<file path="config.mk">
export PLATFORM = ihp-sg13g2
export DESIGN_NAME = rename_map_table_flat
export DESIGN_NICKNAME = d
export VERILOG_FILES = /design/src/rtl/rename_map_table_pkg.sv /design/src/rtl/rename_map_table_if.sv /design/src/rtl/rmt_bank.sv /design/src/rtl/rename_map_table.sv /design/src/flat_wrapper.sv
export SDC_FILE = /design/constraint.sdc
export NUM_CORES = 2
export LEC_CHECK = 0
export BUFFER_PORTS_ARGS = -buffer_cell sg13g2_buf_2
export CAP_MARGIN = 20
export CORE_MARGIN = 30
export CORE_UTILIZATION = 50
export CTS_CLUSTER_DIAMETER = 100
export DETAILED_ROUTE_END_ITERATION = 16
export HOLD_SLACK_MARGIN = 0.1
export PLACE_DENSITY_LB_ADDON = 0.12
export SLEW_MARGIN = 25
export SYNTH_ARGS = -nofsm -noshare
export SYNTH_HDL_FRONTEND = slang
export SYNTH_SLANG_ARGS = --single-unit
</file>
<file path="constraint.sdc">
create_clock -name clk -period 14.2 [get_ports clk]
set_clock_uncertainty 0.2 [all_clocks]
set_input_delay 1.42 -clock clk [delete_from_list [all_inputs] [get_ports clk]]
set_output_delay 1.42 -clock clk [all_outputs]
set_load 0.02 [all_outputs]
</file>
<file path="src/rtl/rename_map_table_pkg.sv">
// rmt_pkg: shared types and helpers for the register rename map table.
//   - rmt_state_e : two-state recovery FSM encoding (RMT_NORMAL, RMT_RECOVER)
//   - rmt_aw/rmt_pw : index widths derived from register file sizes
//   - slot_lsb : lsb of slot/entry <slot> in a flat bus of <width>-bit fields
package rmt_pkg;

  typedef enum logic {
    RMT_NORMAL  = 1'b0,
    RMT_RECOVER = 1'b1
  } rmt_state_e;

  function automatic int rmt_aw(input int archfile_size);
    return $clog2(archfile_size);
  endfunction

  function automatic int rmt_pw(input int physfile_size);
    return $clog2(physfile_size);
  endfunction

  function automatic int slot_lsb(input int slot, input int width);
    return slot * width;
  endfunction

endpackage

</file>
<file path="src/rtl/rename_map_table_if.sv">
// rename_map_table_if: rename/retire/rollback bundle between decode/rename,
// the ROB and the rename map table.
//   master : upstream side (drives requests, receives mappings/status)
//   slave  : the map table itself
// Per-slot fields are packed flat; slot i lives at [i*W +: W].
interface rename_map_table_if
  import rmt_pkg::*;
#(
  parameter int ARCHFILE_SIZE = 32,
  parameter int PHYSFILE_SIZE = 256,
  parameter int REN_WIDTH     = 2,
  parameter int RET_WIDTH     = 2
);
  localparam int AW = rmt_aw(ARCHFILE_SIZE);
  localparam int PW = rmt_pw(PHYSFILE_SIZE);

  logic [REN_WIDTH-1:0]    ren_valid;
  logic [REN_WIDTH*AW-1:0] ren_rs1;
  logic [REN_WIDTH*AW-1:0] ren_rs2;
  logic [REN_WIDTH*AW-1:0] ren_rd;
  logic [REN_WIDTH*PW-1:0] ren_pd;
  logic [REN_WIDTH*PW-1:0] ren_rs1_phys;
  logic [REN_WIDTH*PW-1:0] ren_rs2_phys;
  logic [REN_WIDTH*PW-1:0] ren_rd_oldphys;
  logic                    ren_ready;
  logic [RET_WIDTH-1:0]    ret_valid;
  logic [RET_WIDTH*AW-1:0] ret_rd;
  logic [RET_WIDTH*PW-1:0] ret_pd;
  logic                    rollback;
  logic                    recovering;

  modport master (
    output ren_valid, ren_rs1, ren_rs2, ren_rd, ren_pd,
    output ret_valid, ret_rd, ret_pd, rollback,
    input  ren_rs1_phys, ren_rs2_phys, ren_rd_oldphys, ren_ready, recovering
  );

  modport slave (
    input  ren_valid, ren_rs1, ren_rs2, ren_rd, ren_pd,
    input  ret_valid, ret_rd, ret_pd, rollback,
    output ren_rs1_phys, ren_rs2_phys, ren_rd_oldphys, ren_ready, recovering
  );

endinterface

</file>
<file path="src/rtl/rmt_bank.sv">
// rmt_bank: ENTRIES x WIDTH map register array, reset to identity.
//   clk, rst   : clock, async active-high reset
//   wr_en/wr_addr/wr_data : NWR write ports, highest port index wins
//   load_en/load_data     : whole-array load, overrides the write ports
//   dump       : flat array image; current state when DUMP_NEXT=0,
//                next state (this cycle's writes applied) when DUMP_NEXT=1
module rmt_bank
  import rmt_pkg::*;
#(
  parameter int ENTRIES   = 32,
  parameter int WIDTH     = 8,
  parameter int NWR       = 2,
  parameter bit DUMP_NEXT = 1'b0,
  parameter int AW        = rmt_aw(ENTRIES)
) (
  input  logic                     clk,
  input  logic                     rst,
  input  logic [NWR-1:0]           wr_en,
  input  logic [NWR*AW-1:0]        wr_addr,
  input  logic [NWR*WIDTH-1:0]     wr_data,
  input  logic                     load_en,
  input  logic [ENTRIES*WIDTH-1:0] load_data,
  output logic [ENTRIES*WIDTH-1:0] dump
);

  logic [WIDTH-1:0] mem_q [ENTRIES];
  logic [WIDTH-1:0] mem_d [ENTRIES];

  // Ports are applied in ascending order so the last (highest) one sticks.
  always_comb begin
    mem_d = mem_q;
    if (load_en) begin
      for (int e = 0; e < ENTRIES; e++) begin
        mem_d[e] = load_data[slot_lsb(e, WIDTH) +: WIDTH];
      end
    end else begin
      for (int i = 0; i < NWR; i++) begin
        if (wr_en[i]) begin
          mem_d[wr_addr[slot_lsb(i, AW) +: AW]] = wr_data[slot_lsb(i, WIDTH) +: WIDTH];
        end
      end
    end
  end

  always_ff @(posedge clk or posedge rst) begin
    if (rst) begin
      for (int e = 0; e < ENTRIES; e++) begin
        mem_q[e] <= WIDTH'(e);
      end
    end else begin
      mem_q <= mem_d;
    end
  end

  for (genvar e = 0; e < ENTRIES; e++) begin : g_dump
    if (DUMP_NEXT) begin : g_next
      assign dump[e*WIDTH +: WIDTH] = mem_d[e];
    end else begin : g_cur
      assign dump[e*WIDTH +: WIDTH] = mem_q[e];
    end
  end

endmodule

</file>
<file path="src/rtl/rename_map_table.sv">
// rename_map_table: superscalar speculative / non-speculative rename map.
//   clk, rst : clock, async active-high reset (both maps -> identity)
//   bus      : rename_map_table_if.slave
//     ren_*  : REN_WIDTH rename slots; lookups are combinational with
//              intra-group bypass from lower slots
//     ret_*  : RET_WIDTH retire slots into the non-speculative map
//     rollback/recovering : spec map rebuilt from the non-spec map, then a
//              one-cycle recovery bubble
// Build option: define RMT_ZERO_REG_EN to hardwire arch reg 0 to phys 0.
module rename_map_table
  import rmt_pkg::*;
#(
  parameter int ARCHFILE_SIZE = 32,
  parameter int PHYSFILE_SIZE = 256,
  parameter int REN_WIDTH     = 2,
  parameter int RET_WIDTH     = 2
) (
  input logic               clk,
  input logic               rst,
  rename_map_table_if.slave bus
);

  localparam int AW = rmt_aw(ARCHFILE_SIZE);
  localparam int PW = rmt_pw(PHYSFILE_SIZE);

`ifdef RMT_ZERO_REG_EN
  localparam bit ZERO_REG = 1'b1;
`else
  localparam bit ZERO_REG = 1'b0;
`endif

  rmt_state_e state_q, state_d;
  logic ren_ready;
  logic [REN_WIDTH-1:0] spec_wr_en;
  logic [RET_WIDTH-1:0] nonspec_wr_en;
  logic [ARCHFILE_SIZE*PW-1:0] spec_dump;
  logic [ARCHFILE_SIZE*PW-1:0] nonspec_next;

  assign ren_ready      = (state_q == RMT_NORMAL) && !bus.rollback;
  assign bus.ren_ready  = ren_ready;
  assign bus.recovering = (state_q == RMT_RECOVER);

  // Rollback reloads spec in either state; RECOVER always lasts at least
  // one cycle after the last rollback pulse.
  always_comb begin
    state_d = state_q;
    case (state_q)
      RMT_NORMAL:  if (bus.rollback) state_d = RMT_RECOVER;
      RMT_RECOVER: state_d = bus.rollback ? RMT_RECOVER : RMT_NORMAL;
      default:     state_d = RMT_NORMAL;
    endcase
  end

  always_ff @(posedge clk or posedge rst) begin
    if (rst) begin
      state_q <= RMT_NORMAL;
    end else begin
      state_q <= state_d;
    end
  end

  // Mapping seen by <slot> for <areg>: the newest older in-group producer,
  // else the committed speculative map.
  function automatic logic [PW-1:0] lookup(input int slot, input logic [AW-1:0] areg);
    logic [PW-1:0] r;
    r = spec_dump[slot_lsb(int'(areg), PW) +: PW];
    for (int k = 0; k < REN_WIDTH; k++) begin
      if (k < slot && bus.ren_valid[k] &&
          bus.ren_rd[slot_lsb(k, AW) +: AW] == areg &&
          !(ZERO_REG && areg == '0)) begin
        r = bus.ren_pd[slot_lsb(k, PW) +: PW];
      end
    end
    if (ZERO_REG && areg == '0) r = '0;
    return r;
  endfunction

  always_comb begin
    bus.ren_rs1_phys   = '0;
    bus.ren_rs2_phys   = '0;
    bus.ren_rd_oldphys = '0;
    for (int j = 0; j < REN_WIDTH; j++) begin
      bus.ren_rs1_phys[slot_lsb(j, PW) +: PW]   = lookup(j, bus.ren_rs1[slot_lsb(j, AW) +: AW]);
      bus.ren_rs2_phys[slot_lsb(j, PW) +: PW]   = lookup(j, bus.ren_rs2[slot_lsb(j, AW) +: AW]);
      bus.ren_rd_oldphys[slot_lsb(j, PW) +: PW] = lookup(j, bus.ren_rd[slot_lsb(j, AW) +: AW]);
    end
  end

  always_comb begin
    spec_wr_en = '0;
    for (int i = 0; i < REN_WIDTH; i++) begin
      spec_wr_en[i] = ren_ready && bus.ren_valid[i] &&
                      !(ZERO_REG && bus.ren_rd[slot_lsb(i, AW) +: AW] == '0);
    end
  end

  always_comb begin
    nonspec_wr_en = '0;
    for (int i = 0; i < RET_WIDTH; i++) begin
      nonspec_wr_en[i] = bus.ret_valid[i] &&
                         !(ZERO_REG && bus.ret_rd[slot_lsb(i, AW) +: AW] == '0);
    end
  end

  // Spec bank reloads from the non-spec next state so same-cycle retires
  // are included in the rebuilt map.
  rmt_bank #(
    .ENTRIES(ARCHFILE_SIZE), .WIDTH(PW), .NWR(REN_WIDTH), .DUMP_NEXT(1'b0), .AW(AW)
  ) u_spec (
    .clk(clk), .rst(rst),
    .wr_en(spec_wr_en), .wr_addr(bus.ren_rd), .wr_data(bus.ren_pd),
    .load_en(bus.rollback), .load_data(nonspec_next),
    .dump(spec_dump)
  );

  rmt_bank #(
    .ENTRIES(ARCHFILE_SIZE), .WIDTH(PW), .NWR(RET_WIDTH), .DUMP_NEXT(1'b1), .AW(AW)
  ) u_nonspec (
    .clk(clk), .rst(rst),
    .wr_en(nonspec_wr_en), .wr_addr(bus.ret_rd), .wr_data(bus.ret_pd),
    .load_en(1'b0), .load_data('0),
    .dump(nonspec_next)
  );

endmodule

</file>
<file path="src/flat_wrapper.sv">
// flat-port wrapper written by rule: the top's interface ports become plain ports
module rename_map_table_flat import rmt_pkg::*;
#(
  parameter int ARCHFILE_SIZE = 32,
  parameter int PHYSFILE_SIZE = 256,
  parameter int REN_WIDTH     = 2,
  parameter int RET_WIDTH     = 2
)
  (clk, rst, bus_ren_valid, bus_ren_rs1, bus_ren_rs2, bus_ren_rd, bus_ren_pd, bus_ret_valid, bus_ret_rd, bus_ret_pd, bus_rollback, bus_ren_rs1_phys, bus_ren_rs2_phys, bus_ren_rd_oldphys, bus_ren_ready, bus_recovering);
  rename_map_table_if #(.ARCHFILE_SIZE(ARCHFILE_SIZE), .PHYSFILE_SIZE(PHYSFILE_SIZE), .REN_WIDTH(REN_WIDTH), .RET_WIDTH(RET_WIDTH)) bus_i ();
  input logic clk;
  input logic rst;
  input wire logic [$bits(bus_i.ren_valid)-1:0] bus_ren_valid;
  input wire logic [$bits(bus_i.ren_rs1)-1:0] bus_ren_rs1;
  input wire logic [$bits(bus_i.ren_rs2)-1:0] bus_ren_rs2;
  input wire logic [$bits(bus_i.ren_rd)-1:0] bus_ren_rd;
  input wire logic [$bits(bus_i.ren_pd)-1:0] bus_ren_pd;
  input wire logic [$bits(bus_i.ret_valid)-1:0] bus_ret_valid;
  input wire logic [$bits(bus_i.ret_rd)-1:0] bus_ret_rd;
  input wire logic [$bits(bus_i.ret_pd)-1:0] bus_ret_pd;
  input wire logic [$bits(bus_i.rollback)-1:0] bus_rollback;
  output wire logic [$bits(bus_i.ren_rs1_phys)-1:0] bus_ren_rs1_phys;
  output wire logic [$bits(bus_i.ren_rs2_phys)-1:0] bus_ren_rs2_phys;
  output wire logic [$bits(bus_i.ren_rd_oldphys)-1:0] bus_ren_rd_oldphys;
  output wire logic [$bits(bus_i.ren_ready)-1:0] bus_ren_ready;
  output wire logic [$bits(bus_i.recovering)-1:0] bus_recovering;
  assign bus_i.ren_valid = bus_ren_valid;
  assign bus_i.ren_rs1 = bus_ren_rs1;
  assign bus_i.ren_rs2 = bus_ren_rs2;
  assign bus_i.ren_rd = bus_ren_rd;
  assign bus_i.ren_pd = bus_ren_pd;
  assign bus_i.ret_valid = bus_ret_valid;
  assign bus_i.ret_rd = bus_ret_rd;
  assign bus_i.ret_pd = bus_ret_pd;
  assign bus_i.rollback = bus_rollback;
  assign bus_ren_rs1_phys = bus_i.ren_rs1_phys;
  assign bus_ren_rs2_phys = bus_i.ren_rs2_phys;
  assign bus_ren_rd_oldphys = bus_i.ren_rd_oldphys;
  assign bus_ren_ready = bus_i.ren_ready;
  assign bus_recovering = bus_i.recovering;
  rename_map_table #(.ARCHFILE_SIZE(ARCHFILE_SIZE), .PHYSFILE_SIZE(PHYSFILE_SIZE), .REN_WIDTH(REN_WIDTH), .RET_WIDTH(RET_WIDTH)) u_core (.clk(clk), .rst(rst), .bus(bus_i));
endmodule
</file>
==> results_dict.tcl <==
set metrics [dict create \
    status "finished with violations" \
    failed_checks "max-fanout violations" \
    layout-drive-gt1-share_pct 5.93 \
    ys_top_cells_by_area "dfrbpq_1, mux4_1, mux2_1, a221oi_1, buf_4" \
    whs_ps 155 \
    first_iter_violations 4980 \
    grt-ovfl-total 0 \
    finalHoldViolations 0 \
    cp.required_ps 12580 \
    critPathArrivalTime_ps 4530 \
    path_class "input pin to output port" \
    syn_area_mm2 0.0806 \
    hp-start "u_core.u_nonspec.mem_q[30]" \
    design_area_mm2 0.0807 \
    worst_setup_path_start_kind "input pin" \
    synth-seq-cells 513 \
    synth_top_area_share_pct 31.2 \
    setup_viol 0 \
    syn-num-nets 4844 \
    n_tap_cell 0 \
    min_delay_path_depth 2 \
    synthFlopType "dfrbpq_1" \
    io_pins 129 \
    fin_crit_sh_pct 43.3 \
    grt_max_degree 17 \
    viasPerCell 8.96 \
    vdd_drop_max_mv 1.92 \
    cts.clk_slew.worst_paths_ps 20 \
    tightest_slew_ps 1300 \
    max_freq_mhz 163 \
    tns_ps 0 \
    path_max_fanout 8 \
    initial_utilization_pct 50.2 \
    period_minus_slack_ps 6150 \
    max_slew_margin_pct 48.1 \
    drv_fanout 1 \
    cap_violations 0 \
    routed_wl_mm 296 \
    postCtsSetupBuffers 0 \
    dp.cells 4606 \
    synth_top_area_cell "dfrbpq_1" \
    fin_cells 4707 \
    rr_endpoint "u_core.u_spec.dump[193]" \
    place_hpwl_mm 241 \
    grt_pass1_wl_mm 394 \
    cts_tree "built" \
    clk_latency_ps 340 \
    io_buffer_count 128 \
    final_nets 4770 \
    ys_warn_count 1 \
    cts.sinks 513 \
    dieArea_mm2 0.213 \
    hold_buffers 0 \
    postRouteAntennaNets 0 \
    dieHeight_um 462 \
    rr_worst_depth 7 \
    coreArea_mm2 0.161 \
    leakage_uw 5.44 \
    cts_made_buffers 83 \
    cts_max_level 4 \
    clock_path_buffers 3 \
    rrSetupSlack_ps 11250 \
    drtPass1Iterations 6 \
    rsz0062_at_grt "no" \
    area_growth_syn_to_layout_pct 0.0248 \
    grt_pass1_vias 40000 \
    hold_class "register to register" \
    final-max-slew-violation-count 0 \
    cts_resized 0 \
    cts-root-buf "buf_16" \
    p_per_area_mw_per_mm2 68.4 \
    vias 42200 \
    route.detailed.drc 0 \
    synth.distinct_cells 38 \
    place_area_mm2 0.0762 \
    whs_endpoint "u_core.u_nonspec.mem_q[30]" \
    synth_cells 4765 \
    antenna_found_initial 0 \
    gp_congestion 0.632 \
    grt_usage_pct 17.3 \
    diodes 0 \
    fp-row-count 106 \
    die_w_um 462 \
    avgSynthCellArea_um2 16.9 \
    r2r-start "u_core.bus.recovering" \
    routedWlPerCell_um 63.0 \
    end_kind "output port" \
    seq_area_frac_synth_pct 31.2 \
]
## state kept, by name, summed over array words and instances, names as in the netlist
| name | flops |
|---|---|
| u_core.u_nonspec.mem_q | 256 |
| u_core.u_spec.dump | 256 |
| u_core.bus.recovering | 1 |
## cell usage after synthesis, types with 9 or more instances
cell type,instances
buf_4,201
and4_1,12
a22oi_1,89
a21oi_1,224
buf_2,240
nor3_2,16
nand2b_1,39
nor3_1,157
buf_8,84
or2_1,27
xor2_1,9
o21ai_1,155
buf_1,396
mux4_1,413
nand2_1,298
dfrbpq_1,513
a221oi_1,281
nor2_2,10
mux2_1,251
nand3b_1,67
nand3_1,119
or4_1,29
nor4_1,160
nand4_1,169
and2_1,80
inv_1,317
nor2b_1,27
nor2_1,337
## cell families (layout without fill, tap and decap cells)
| family | Yosys count | count (layout) | share of synthesized area, % |
|---|---|---|---|
| simple gates | 1570 | 1570 | 17.9 |
| xor+xnor | 15 | 15 | 0.270 |
| compound gates | 749 | 749 | 10.5 |
| flops | 513 | 513 | 31.2 |
| mux | 664 | 664 | 25.2 |
| buf+inv | 1254 | 1196 | 15.0 |
## placed cells by master, fill, tap and decap left out
cell type | synthesis | layout
buf_1 | 396 | 641
dfrbpq_1 | 513 | 513
mux4_1 | 413 | 413
nor2_1 | 337 | 337
inv_1 | 317 | 317
nand2_1 | 298 | 298
a221oi_1 | 281 | 281
mux2_1 | 251 | 251
a21oi_1 | 224 | 224
nand4_1 | 169 | 169
nor4_1 | 160 | 160
nor3_1 | 157 | 157
o21ai_1 | 155 | 155
buf_2 | 240 | 128
nand3_1 | 119 | 119
buf_16 | 7 | 98
a22oi_1 | 89 | 89
and2_1 | 80 | 80
nand3b_1 | 67 | 67
nand2b_1 | 39 | 39
or4_1 | 29 | 29
nor2b_1 | 27 | 27
or2_1 | 27 | 27
nor3_2 | 16 | 16
and4_1 | 12 | 12
nor2_2 | 10 | 10
xor2_1 | 9 | 9
nor4_2 | 8 | 8
inv_2 | 6 | 7
nor2b_2 | 6 | 6
xnor2_1 | 6 | 6
and3_1 | 5 | 5
inv_4 | 2 | 4
or3_1 | 3 | 3
inv_8 | 1 | 1
nand2_2 | 1 | 1
## critical path, cell delays in order
cell and delay (ps):
buf_2 70, buf_1 300, buf_1 330, buf_1 330, buf_1 290, buf_1 300
buf_1 280, buf_1 340, mux4_1 310, a22oi_1 100, nand4_1 250, buf_2 190
## final cells by class
| class | count | area (um^2) |
|---|---|---|
| Clock inverter | 3 | 29.0 |
| Multi-Input combinational cell | 2998 | 43400 |
| Timing Repair Buffer | 769 | 5810 |
| Inverter | 326 | 1810 |
| Fill cell | 9204 | 80100 |
| Clock buffer | 98 | 4450 |
| Sequential cell | 513 | 25100 |
## report_power, final
group	switching, uW	internal, uW
combinational	709	543
clock	502	1000
sequential	363	2390
## per-stage QoR
stage                     power (uW)  util [%]  setup slack (ps)
after detailed placement        3950      47.4              8130
after floorplan                 3480         -              3760
final                           5520      50.2              8050
after CTS                       5430      50.2              8120
after global routing            5610      50.2              7930
after global placement          3950      47.4              8140
## worst max path at each step
stage                                  endpoint  depth (start not counted)          start  slack (ps)
after CTS                 bus_ren_rd_oldphys[0]                         12  bus_ren_rd[0]        8120
final                     bus_ren_rd_oldphys[0]                         12  bus_ren_rd[0]        8050
after global placement    bus_ren_rd_oldphys[0]                         12  bus_ren_rd[0]        8140
after floorplan           u_core.bus.recovering                          1            rst        3760
after detailed placement  bus_ren_rd_oldphys[0]                         12  bus_ren_rd[0]        8130
after global routing      bus_ren_rd_oldphys[0]                         12  bus_ren_rd[0]        7930
## routing by layer
| metal | up-vias | GRT usage (%) | wire (um) |
|---|---|---|---|
| Metal4 | 334 | 5.02 | 39800 |
| Metal5 | - | 0.455 | 4140 |
| Metal3 | 3235 | 30.2 | 142000 |
| Metal2 | 20600 | 34.2 | 110000 |
| Metal1 | 18000 | - | - |
Note: power is estimated with default switching activity, not from simulation.
